## src/rtl/tx_burst_pkg.sv

```systemverilog
// Shared constants, state encoding and saturation helper for the transmit burst engine.
package tx_burst_pkg;
  localparam int SAMPLE_W    = 16;
  localparam int LANES       = 8;
  localparam int DATA_W      = SAMPLE_W * LANES;
  localparam int UNITY_SHIFT = 6;
  localparam logic signed [SAMPLE_W-1:0] PREAMBLE_POS = 16'sd16384;

  typedef enum logic [1:0] {
    TX_IDLE     = 2'd0,
    TX_PREAMBLE = 2'd1,
    TX_PAYLOAD  = 2'd2,
    TX_GAP      = 2'd3
  } tx_state_e;

  // Clamp a shifted gain product back into the signed 16-bit sample range.
  function automatic logic [SAMPLE_W-1:0] sat16(input logic signed [24:0] v);
    if (v > 25'sd32767)
      sat16 = 16'h7fff;
    else if (v < -25'sd32768)
      sat16 = 16'h8000;
    else
      sat16 = v[15:0];
  endfunction
endpackage

```

## src/rtl/tx_burst_if.sv

```systemverilog
// Sample stream from the PS/DMA source into the transmit burst engine.
interface tx_burst_if;
  import tx_burst_pkg::*;

  logic [DATA_W-1:0] s_data;
  logic              s_valid;
  logic              s_last;
  logic              s_ready;

  modport master (output s_data, s_valid, s_last, input s_ready);
  modport slave  (input s_data, s_valid, s_last, output s_ready);
endinterface

```

## src/rtl/tx_sample_fifo.sv

```systemverilog
// Synchronous first-word-fall-through FIFO with wrap-bit pointers for full/empty.
module tx_sample_fifo #(
  parameter int WIDTH = 129,
  parameter int DEPTH = 16
) (
  input  logic             clock,
  input  logic             resetn,
  input  logic             push,
  input  logic [WIDTH-1:0] wr_data,
  input  logic             pop,
  output logic [WIDTH-1:0] rd_data,
  output logic             full,
  output logic             empty
);
  localparam int AW = $clog2(DEPTH);

  logic [WIDTH-1:0] mem [DEPTH];
  logic [AW:0]      wr_ptr;
  logic [AW:0]      rd_ptr;
  logic             do_push;
  logic             do_pop;

  assign do_push = push && !full;
  assign do_pop  = pop && !empty;

  always_ff @(posedge clock) begin
    if (!resetn) begin
      wr_ptr <= '0;
      rd_ptr <= '0;
    end else begin
      if (do_push) wr_ptr <= wr_ptr + (AW+1)'(1);
      if (do_pop)  rd_ptr <= rd_ptr + (AW+1)'(1);
    end
  end

  // Storage is not reset; the pointers alone define what is valid.
  always_ff @(posedge clock) begin
    if (do_push) mem[wr_ptr[AW-1:0]] <= wr_data;
  end

  assign rd_data = mem[rd_ptr[AW-1:0]];
  assign empty   = (wr_ptr == rd_ptr);
  assign full    = (wr_ptr[AW] != rd_ptr[AW]) && (wr_ptr[AW-1:0] == rd_ptr[AW-1:0]);
endmodule

```

## src/rtl/tx_burst_core.sv

```systemverilog
// Transmit burst engine: FIFO-buffered payload, optional fs/2 preamble, gain scaling, zero gap.
// Preamble generation is present only when TX_BURST_PREAMBLE_EN is defined.
//
// state    | meaning
// IDLE     | waiting for burst_start, outputs zero
// PREAMBLE | emitting the fixed +/-16384 alternating-lane pattern
// PAYLOAD  | popping and scaling FIFO words, zeros on underrun
// GAP      | emitting zero guard words before returning to IDLE
module tx_burst_core
  import tx_burst_pkg::*;
#(
  parameter int FIFO_DEPTH     = 16,
  parameter int PREAMBLE_WORDS = 4,
  parameter int GAP_WORDS      = 2
) (
  input  logic              clock,
  input  logic              resetn,
  tx_burst_if.slave         s_axis,
  input  logic              burst_start,
  input  logic [7:0]        gain,
  output logic [DATA_W-1:0] dac_data,
  output logic              dac_valid,
  output logic              busy,
  output logic              underrun
);
  localparam logic [1:0] ST_IDLE     = TX_IDLE;
  localparam logic [1:0] ST_PREAMBLE = TX_PREAMBLE;
  localparam logic [1:0] ST_PAYLOAD  = TX_PAYLOAD;
  localparam logic [1:0] ST_GAP      = TX_GAP;

  // One down-counter times both the preamble and the gap.
  localparam int TMR_MAX = (PREAMBLE_WORDS > GAP_WORDS) ? PREAMBLE_WORDS : GAP_WORDS;
  localparam int TMR_W   = $clog2(TMR_MAX + 1);

`ifdef TX_BURST_PREAMBLE_EN
  localparam logic [SAMPLE_W-1:0] PREAMBLE_NEG  = -PREAMBLE_POS;
  localparam logic [DATA_W-1:0]   PREAMBLE_WORD = {(LANES/2){PREAMBLE_NEG, PREAMBLE_POS}};
`endif

  logic [1:0]        state;
  logic [TMR_W-1:0]  tmr;
  logic [7:0]        gain_q;
  logic [DATA_W:0]   fifo_rd;
  logic              fifo_full;
  logic              fifo_empty;
  logic              fifo_pop;
  logic [DATA_W-1:0] scaled;

  assign fifo_pop       = (state == ST_PAYLOAD) && !fifo_empty;
  assign s_axis.s_ready = !fifo_full;
  assign busy           = (state != ST_IDLE);

  tx_sample_fifo #(
    .WIDTH (DATA_W + 1),
    .DEPTH (FIFO_DEPTH)
  ) u_fifo (
    .clock   (clock),
    .resetn  (resetn),
    .push    (s_axis.s_valid),
    .wr_data ({s_axis.s_last, s_axis.s_data}),
    .pop     (fifo_pop),
    .rd_data (fifo_rd),
    .full    (fifo_full),
    .empty   (fifo_empty)
  );

  // Gain is unsigned, so it is zero-extended before the signed multiply.
  always_comb begin
    scaled = '0;
    for (int k = 0; k < LANES; k++) begin
      logic signed [SAMPLE_W-1:0] samp;
      logic signed [24:0]         prod;
      samp = fifo_rd[k*SAMPLE_W +: SAMPLE_W];
      prod = 25'(samp) * $signed({17'd0, gain_q});
      scaled[k*SAMPLE_W +: SAMPLE_W] = sat16(prod >>> UNITY_SHIFT);
    end
  end

  always_ff @(posedge clock) begin
    if (!resetn) begin
      state     <= ST_IDLE;
      tmr       <= '0;
      gain_q    <= '0;
      underrun  <= 1'b0;
      dac_data  <= '0;
      dac_valid <= 1'b0;
    end else begin
      dac_valid <= (state != ST_IDLE);
      dac_data  <= '0;
      case (state)
        ST_IDLE: begin
          if (burst_start) begin
            gain_q   <= gain;
            underrun <= 1'b0;
`ifdef TX_BURST_PREAMBLE_EN
            state    <= ST_PREAMBLE;
            tmr      <= TMR_W'(PREAMBLE_WORDS - 1);
`else
            state    <= ST_PAYLOAD;
`endif
          end
        end
`ifdef TX_BURST_PREAMBLE_EN
        ST_PREAMBLE: begin
          dac_data <= PREAMBLE_WORD;
          if (tmr == '0) state <= ST_PAYLOAD;
          else           tmr   <= tmr - TMR_W'(1);
        end
`else
        ST_PREAMBLE: state <= ST_PAYLOAD;
`endif
        ST_PAYLOAD: begin
          if (fifo_empty) begin
            underrun <= 1'b1;
          end else begin
            dac_data <= scaled;
            if (fifo_rd[DATA_W]) begin
              state <= ST_GAP;
              tmr   <= TMR_W'(GAP_WORDS - 1);
            end
          end
        end
        ST_GAP: begin
          if (tmr == '0) state <= ST_IDLE;
          else           tmr   <= tmr - TMR_W'(1);
        end
        default: state <= ST_IDLE;
      endcase
    end
  end
endmodule

```

## src/flat_wrapper.sv

```systemverilog
// flat-port wrapper written by rule: the top's interface ports become plain ports
module tx_burst_core_flat import tx_burst_pkg::*;
#(
  parameter int FIFO_DEPTH     = 16,
  parameter int PREAMBLE_WORDS = 4,
  parameter int GAP_WORDS      = 2
)
  (clock, resetn, burst_start, gain, dac_data, dac_valid, busy, underrun, s_axis_s_data, s_axis_s_valid, s_axis_s_last, s_axis_s_ready);
  tx_burst_if s_axis_i ();
  input  logic clock;
  input  logic resetn;
  input  logic burst_start;
  input  logic [7:0] gain;
  output logic [DATA_W-1:0] dac_data;
  output logic dac_valid;
  output logic busy;
  output logic underrun;
  input wire logic [$bits(s_axis_i.s_data)-1:0] s_axis_s_data;
  input wire logic [$bits(s_axis_i.s_valid)-1:0] s_axis_s_valid;
  input wire logic [$bits(s_axis_i.s_last)-1:0] s_axis_s_last;
  output wire logic [$bits(s_axis_i.s_ready)-1:0] s_axis_s_ready;
  assign s_axis_i.s_data = s_axis_s_data;
  assign s_axis_i.s_valid = s_axis_s_valid;
  assign s_axis_i.s_last = s_axis_s_last;
  assign s_axis_s_ready = s_axis_i.s_ready;
  tx_burst_core #(.FIFO_DEPTH(FIFO_DEPTH), .PREAMBLE_WORDS(PREAMBLE_WORDS), .GAP_WORDS(GAP_WORDS)) u_core (.clock(clock), .resetn(resetn), .s_axis(s_axis_i), .burst_start(burst_start), .gain(gain), .dac_data(dac_data), .dac_valid(dac_valid), .busy(busy), .underrun(underrun));
endmodule
```

## config.mk

```make
export PLATFORM = ihp-sg13g2
export DESIGN_NAME = tx_burst_core_flat
export DESIGN_NICKNAME = d
export VERILOG_FILES = /design/src/rtl/tx_burst_pkg.sv /design/src/rtl/tx_burst_if.sv /design/src/rtl/tx_sample_fifo.sv /design/src/rtl/tx_burst_core.sv /design/src/flat_wrapper.sv
export SDC_FILE = /design/constraint.sdc
export NUM_CORES = 2
export LEC_CHECK = 0
export BUFFER_PORTS_ARGS = -buffer_cell sg13g2_buf_2
export CORE_ASPECT_RATIO = 1.25
export CORE_MARGIN = 17
export CORE_UTILIZATION = 58
export CTS_BUF_LIST = sg13g2_buf_4
export CTS_CLUSTER_DIAMETER = 150
export DETAILED_ROUTE_END_ITERATION = 8
export PLACE_DENSITY_LB_ADDON = 0.05
export REMOVE_ABC_BUFFERS = 1
export SLEW_MARGIN = 20
export SYNTH_ARGS = -nofsm -noshare
export SYNTH_HDL_FRONTEND = slang
export SYNTH_SLANG_ARGS = --single-unit
```

## constraint.sdc

```tcl
create_clock -name clock -period 4.6 [get_ports clock]
set_input_delay 0.69 -clock clock [delete_from_list [all_inputs] [get_ports clock]]
set_output_delay 0.69 -clock clock [all_outputs]
set_load 0.01 [all_outputs]
```

==> summary.txt <==
Timing
  • Max-slew headroom: 0.4341
  • Max Clock Freq: 0.1885 GHz
  • RSZ-0062 raised after global routing: yes
  • Final Cycle Share: 1.154
  • Final setup violation count: 116
  • Pins Over Slew Limit: 0
  • Fin crit period: roughly 5.3 ns
  • Final Hold Viols: 0
  • Max-fanout violation count: 2
  • Clock skew: 0.05804 ns
  • Slew @ Worst Pin: 1.419 ns
  • Setup ws final: -0.7061 ns

CTS
  • Worst-path clk slew: approximately 0.06 ns
  • H-tree levels: 6
  • Worst-skew pair later-pin latency: 0.77 ns
  • CTS tree: built
  • Clk buf depth: 4
  • CTS buffer count: approximately 350
  • Root Buffer: buf_4
  • Clock Sinks: 2221

Die
  • Core area: 459000 µm²
  • IO Count: 273
  • Die height: just under 800 µm
  • Starting Density: 0.5834
  • # rows: 200
  • Chip Width: 641.8 µm
  • Die ar.: 509400 µm²
  • Tap Cells: 0

Status
  • Failing checks: fanout limit, setup timing
  • Status: finished with violations

Pwr
  • Peak supply drop: a little over 7 mV
  • Pleak: between 10 and 15 µW
  • Power Density: 166.8 nW/µm²
  • Combinational power share: 0.299
  • Final total power: around 53000 µW
  • Switching Fraction: 0.2567
  • Sequential power share: 0.554
  • Power share of the clock group: 0.146
  • Int Power: approximately 39000 µW
  • Psw: roughly 14000 µW

Place
  • Gpl congestion: 0.5170
  • Post-DP Area: 301200 µm²
  • Hpwl dp: 514500 µm
  • Inst Count DP: 19230
  • Buffers on Ports: 272

Routing
  • Via count: 124200
  • Drt via density: 6.123
  • DR WL Metal3: around 270000 µm
  • Avg WL per Cell: approximately 32 µm
  • Pre-antenna DRT Iters: 5
  • WL Metal2: between 300000 and 400000 µm
  • Residual DRC: 0
  • Routed WL: 651600 µm
  • Detail Route Antenna Nets: 0
  • First-iteration detailed-routing DRC count: roughly 8500
  • Metal4 routed WL: 48510 µm

Critical path
  • Worst Path Required: about 5.3 ns
  • Most frequent CP cell: buf_1
  • Slowest-stage cell, CP: xor2_1
  • WS Path Type: flip-flop to flip-flop
  • WP data arrival: 5.96 ns
  • Critical Path End Type: flip-flop
  • Critical Path Max Stage Delay: 0.27 ns
  • CP Max Fanout: 8
  • Worst setup SP type: flip-flop

Synth
  • Netlist cell types: 42
  • Top-area cell type share of the netlist area: 0.4063
  • Largest cells by area after synthesis: dfrbpq_1 (41%), mux2_1 (16%), mux4_1 (8.3%)
  • Sequential area share after synthesis: 0.4063
  • Mapped cell area: 267800 µm²
  • Largest area contributor in the synthesized netlist: dfrbpq_1
  • Syn_area_per_cell: 18.33 µm²
  • Yosys reg bits: roughly 2200
  • Post-Syn Instances: 14610
  • Yosys warns: 1

Job
  • Max-cap violation count: 0

Layout
  • Most frequent cells in the layout: buf_1 (3644), mux2_1 (2302), tiehi (2221)
  • Area Overhead vs Synth: 17.85%
  • Finished Layout Cells: 20280
  • Fin nets: approximately 20000
  • Layout fillers: 21510
  • Share of cells above drive strength 1: 0.08558
  • Post-route design area: approximately 320000 µm²
  • Most common cell after layout, fill and taps aside: buf_1

GRT
  • Total grt overflow: 0
  • Initial antenna violation count: 21
  • Vias in the first global route: 121600
  • First-pass GRT wire length: about 950000 µm
  • Largest net degree at the start of global routing: 9
  • Total Routing Usage GR: 0.1575

Hold path
  • Min-Delay Path Class: input pin to flip-flop
## cells in the mapped netlist, drive strengths merged
library cell,number
a22oi,234
xnor2,1071
nor2,752
a21oi,608
inv,280
nand3b,37
dlygate4sd2,1
nand2b,221
a221oi,126
mux4,583
nand4,57
or2,121
nand2,1550
nor3,133
nand3,271
o21ai,933
dfrbpq,2221
or4,5
and2,309
nor4,36
xor2,361
buf,1816
tiehi,1
a21o,287
mux2,2327
or3,42
nor2b,155
and4,27
and3,47
## stage by stage
stage                       util  setup WS, ns   TNS, ns  hold WS (ns)
final                     0.6876       -0.7061    -37.10        0.1878
after global routing      0.6875        -1.060    -84.90      0.002272
after CTS                 0.6819       -0.3313    -24.63     0.0002442
after detailed placement  0.6561       -0.7785    -61.10        0.3092
after global placement    0.6561       -0.5728    -41.40        0.2938
after floorplan                -        -17.53  -4472.63        0.2778
## registers in the layout, summed over array words and instances (netlist names), named ones only
register              count
u_core.dac_valid          1
u_core.tmr                3
u_core.u_fifo.wr_ptr      5
u_core.state              2
u_core.gain_q             8
u_core.u_fifo.rd_ptr      5
u_core.u_fifo.mem      2064
u_core.dac_data         128
u_core.underrun           1
## routing by layer
layer,part of all wire,track usage
Metal5,0.0014,0.0005832
Metal2,0.50,0.3833
Metal4,0.074,0.01975
Metal3,0.42,0.2412
## cells by family (layout without fill, tap and decap cells)
kind of cell,after synthesis,after routing,synth area share
simple gates,3763,3763,0.1153
mux,2910,2910,0.2406
flops,2221,2221,0.4063
compound gates,2188,2188,0.08249
buf+inv,2097,5538,0.07762
xor+xnor,1432,1432,0.07762
other cells,1,2231,0.00002710
## final timing paths
path,slack (ns),from,depth (start not counted),to
min reg2reg,0.32,u_core.u_fifo.mem[9][53]$_DFFE_PP_,1,u_core.u_fifo.mem[9][53]$_DFFE_PP_
max reg2reg,-0.71,flip-flop,51,u_core.dac_data[26]$_SDFF_PP0_
max,-0.71,flip-flop,51,u_core.dac_data[26]$_SDFF_PP0_
min,0.19,s_axis_s_data[1],2,u_core.u_fifo.mem[9][1]$_DFFE_PP_
## worst max-delay path, delay by kind of cell, from the launching register on
kind	cells	cell delay, ns
AO/OA/AOI/OAI	10	1.05
XOR/XNOR	2	0.34
buffers and inverters	30	2.26
flip-flops	1	0.22
multiplexers	3	0.59
AND/OR/NAND/NOR	6	0.72
## power by group through the flow
stage	Clock [µW]	Combinational [µW]	Sequential [µW]
final	7700	15800	29200
after global routing	8320	17100	29300
after CTS	7630	15400	29200
after detailed placement	0	14800	29600
after global placement	0	14300	29500
after floorplan	0	10900	29500
## final cells by class
cell class | count | area [µm²] | area share
Antenna cell | 10 | 54.43 | 0.0001725
Clock buffer | 393 | 5704 | 0.01807
Clock inverter | 8 | 88.91 | 0.0002817
Inverter | 280 | 1537 | 0.004869
Multi-Input combinational cell | 10290 | 139000 | 0.4404
Sequential cell | 2221 | 108800 | 0.3448
Tie cell | 2221 | 16120 | 0.05107
Timing Repair Buffer | 4857 | 44290 | 0.1403
## repair_timing
action / in CTS / in global routing
hold buffers: 19 / 83
setup endpoints to repair: 120 / 120
hold endpoints to repair: 24 / 185
setup buffers: 480 / 106
resized for setup: 339 / 119
pin swaps: 288 / 193
No activity file was read; power rests on OpenSTA's default activity.
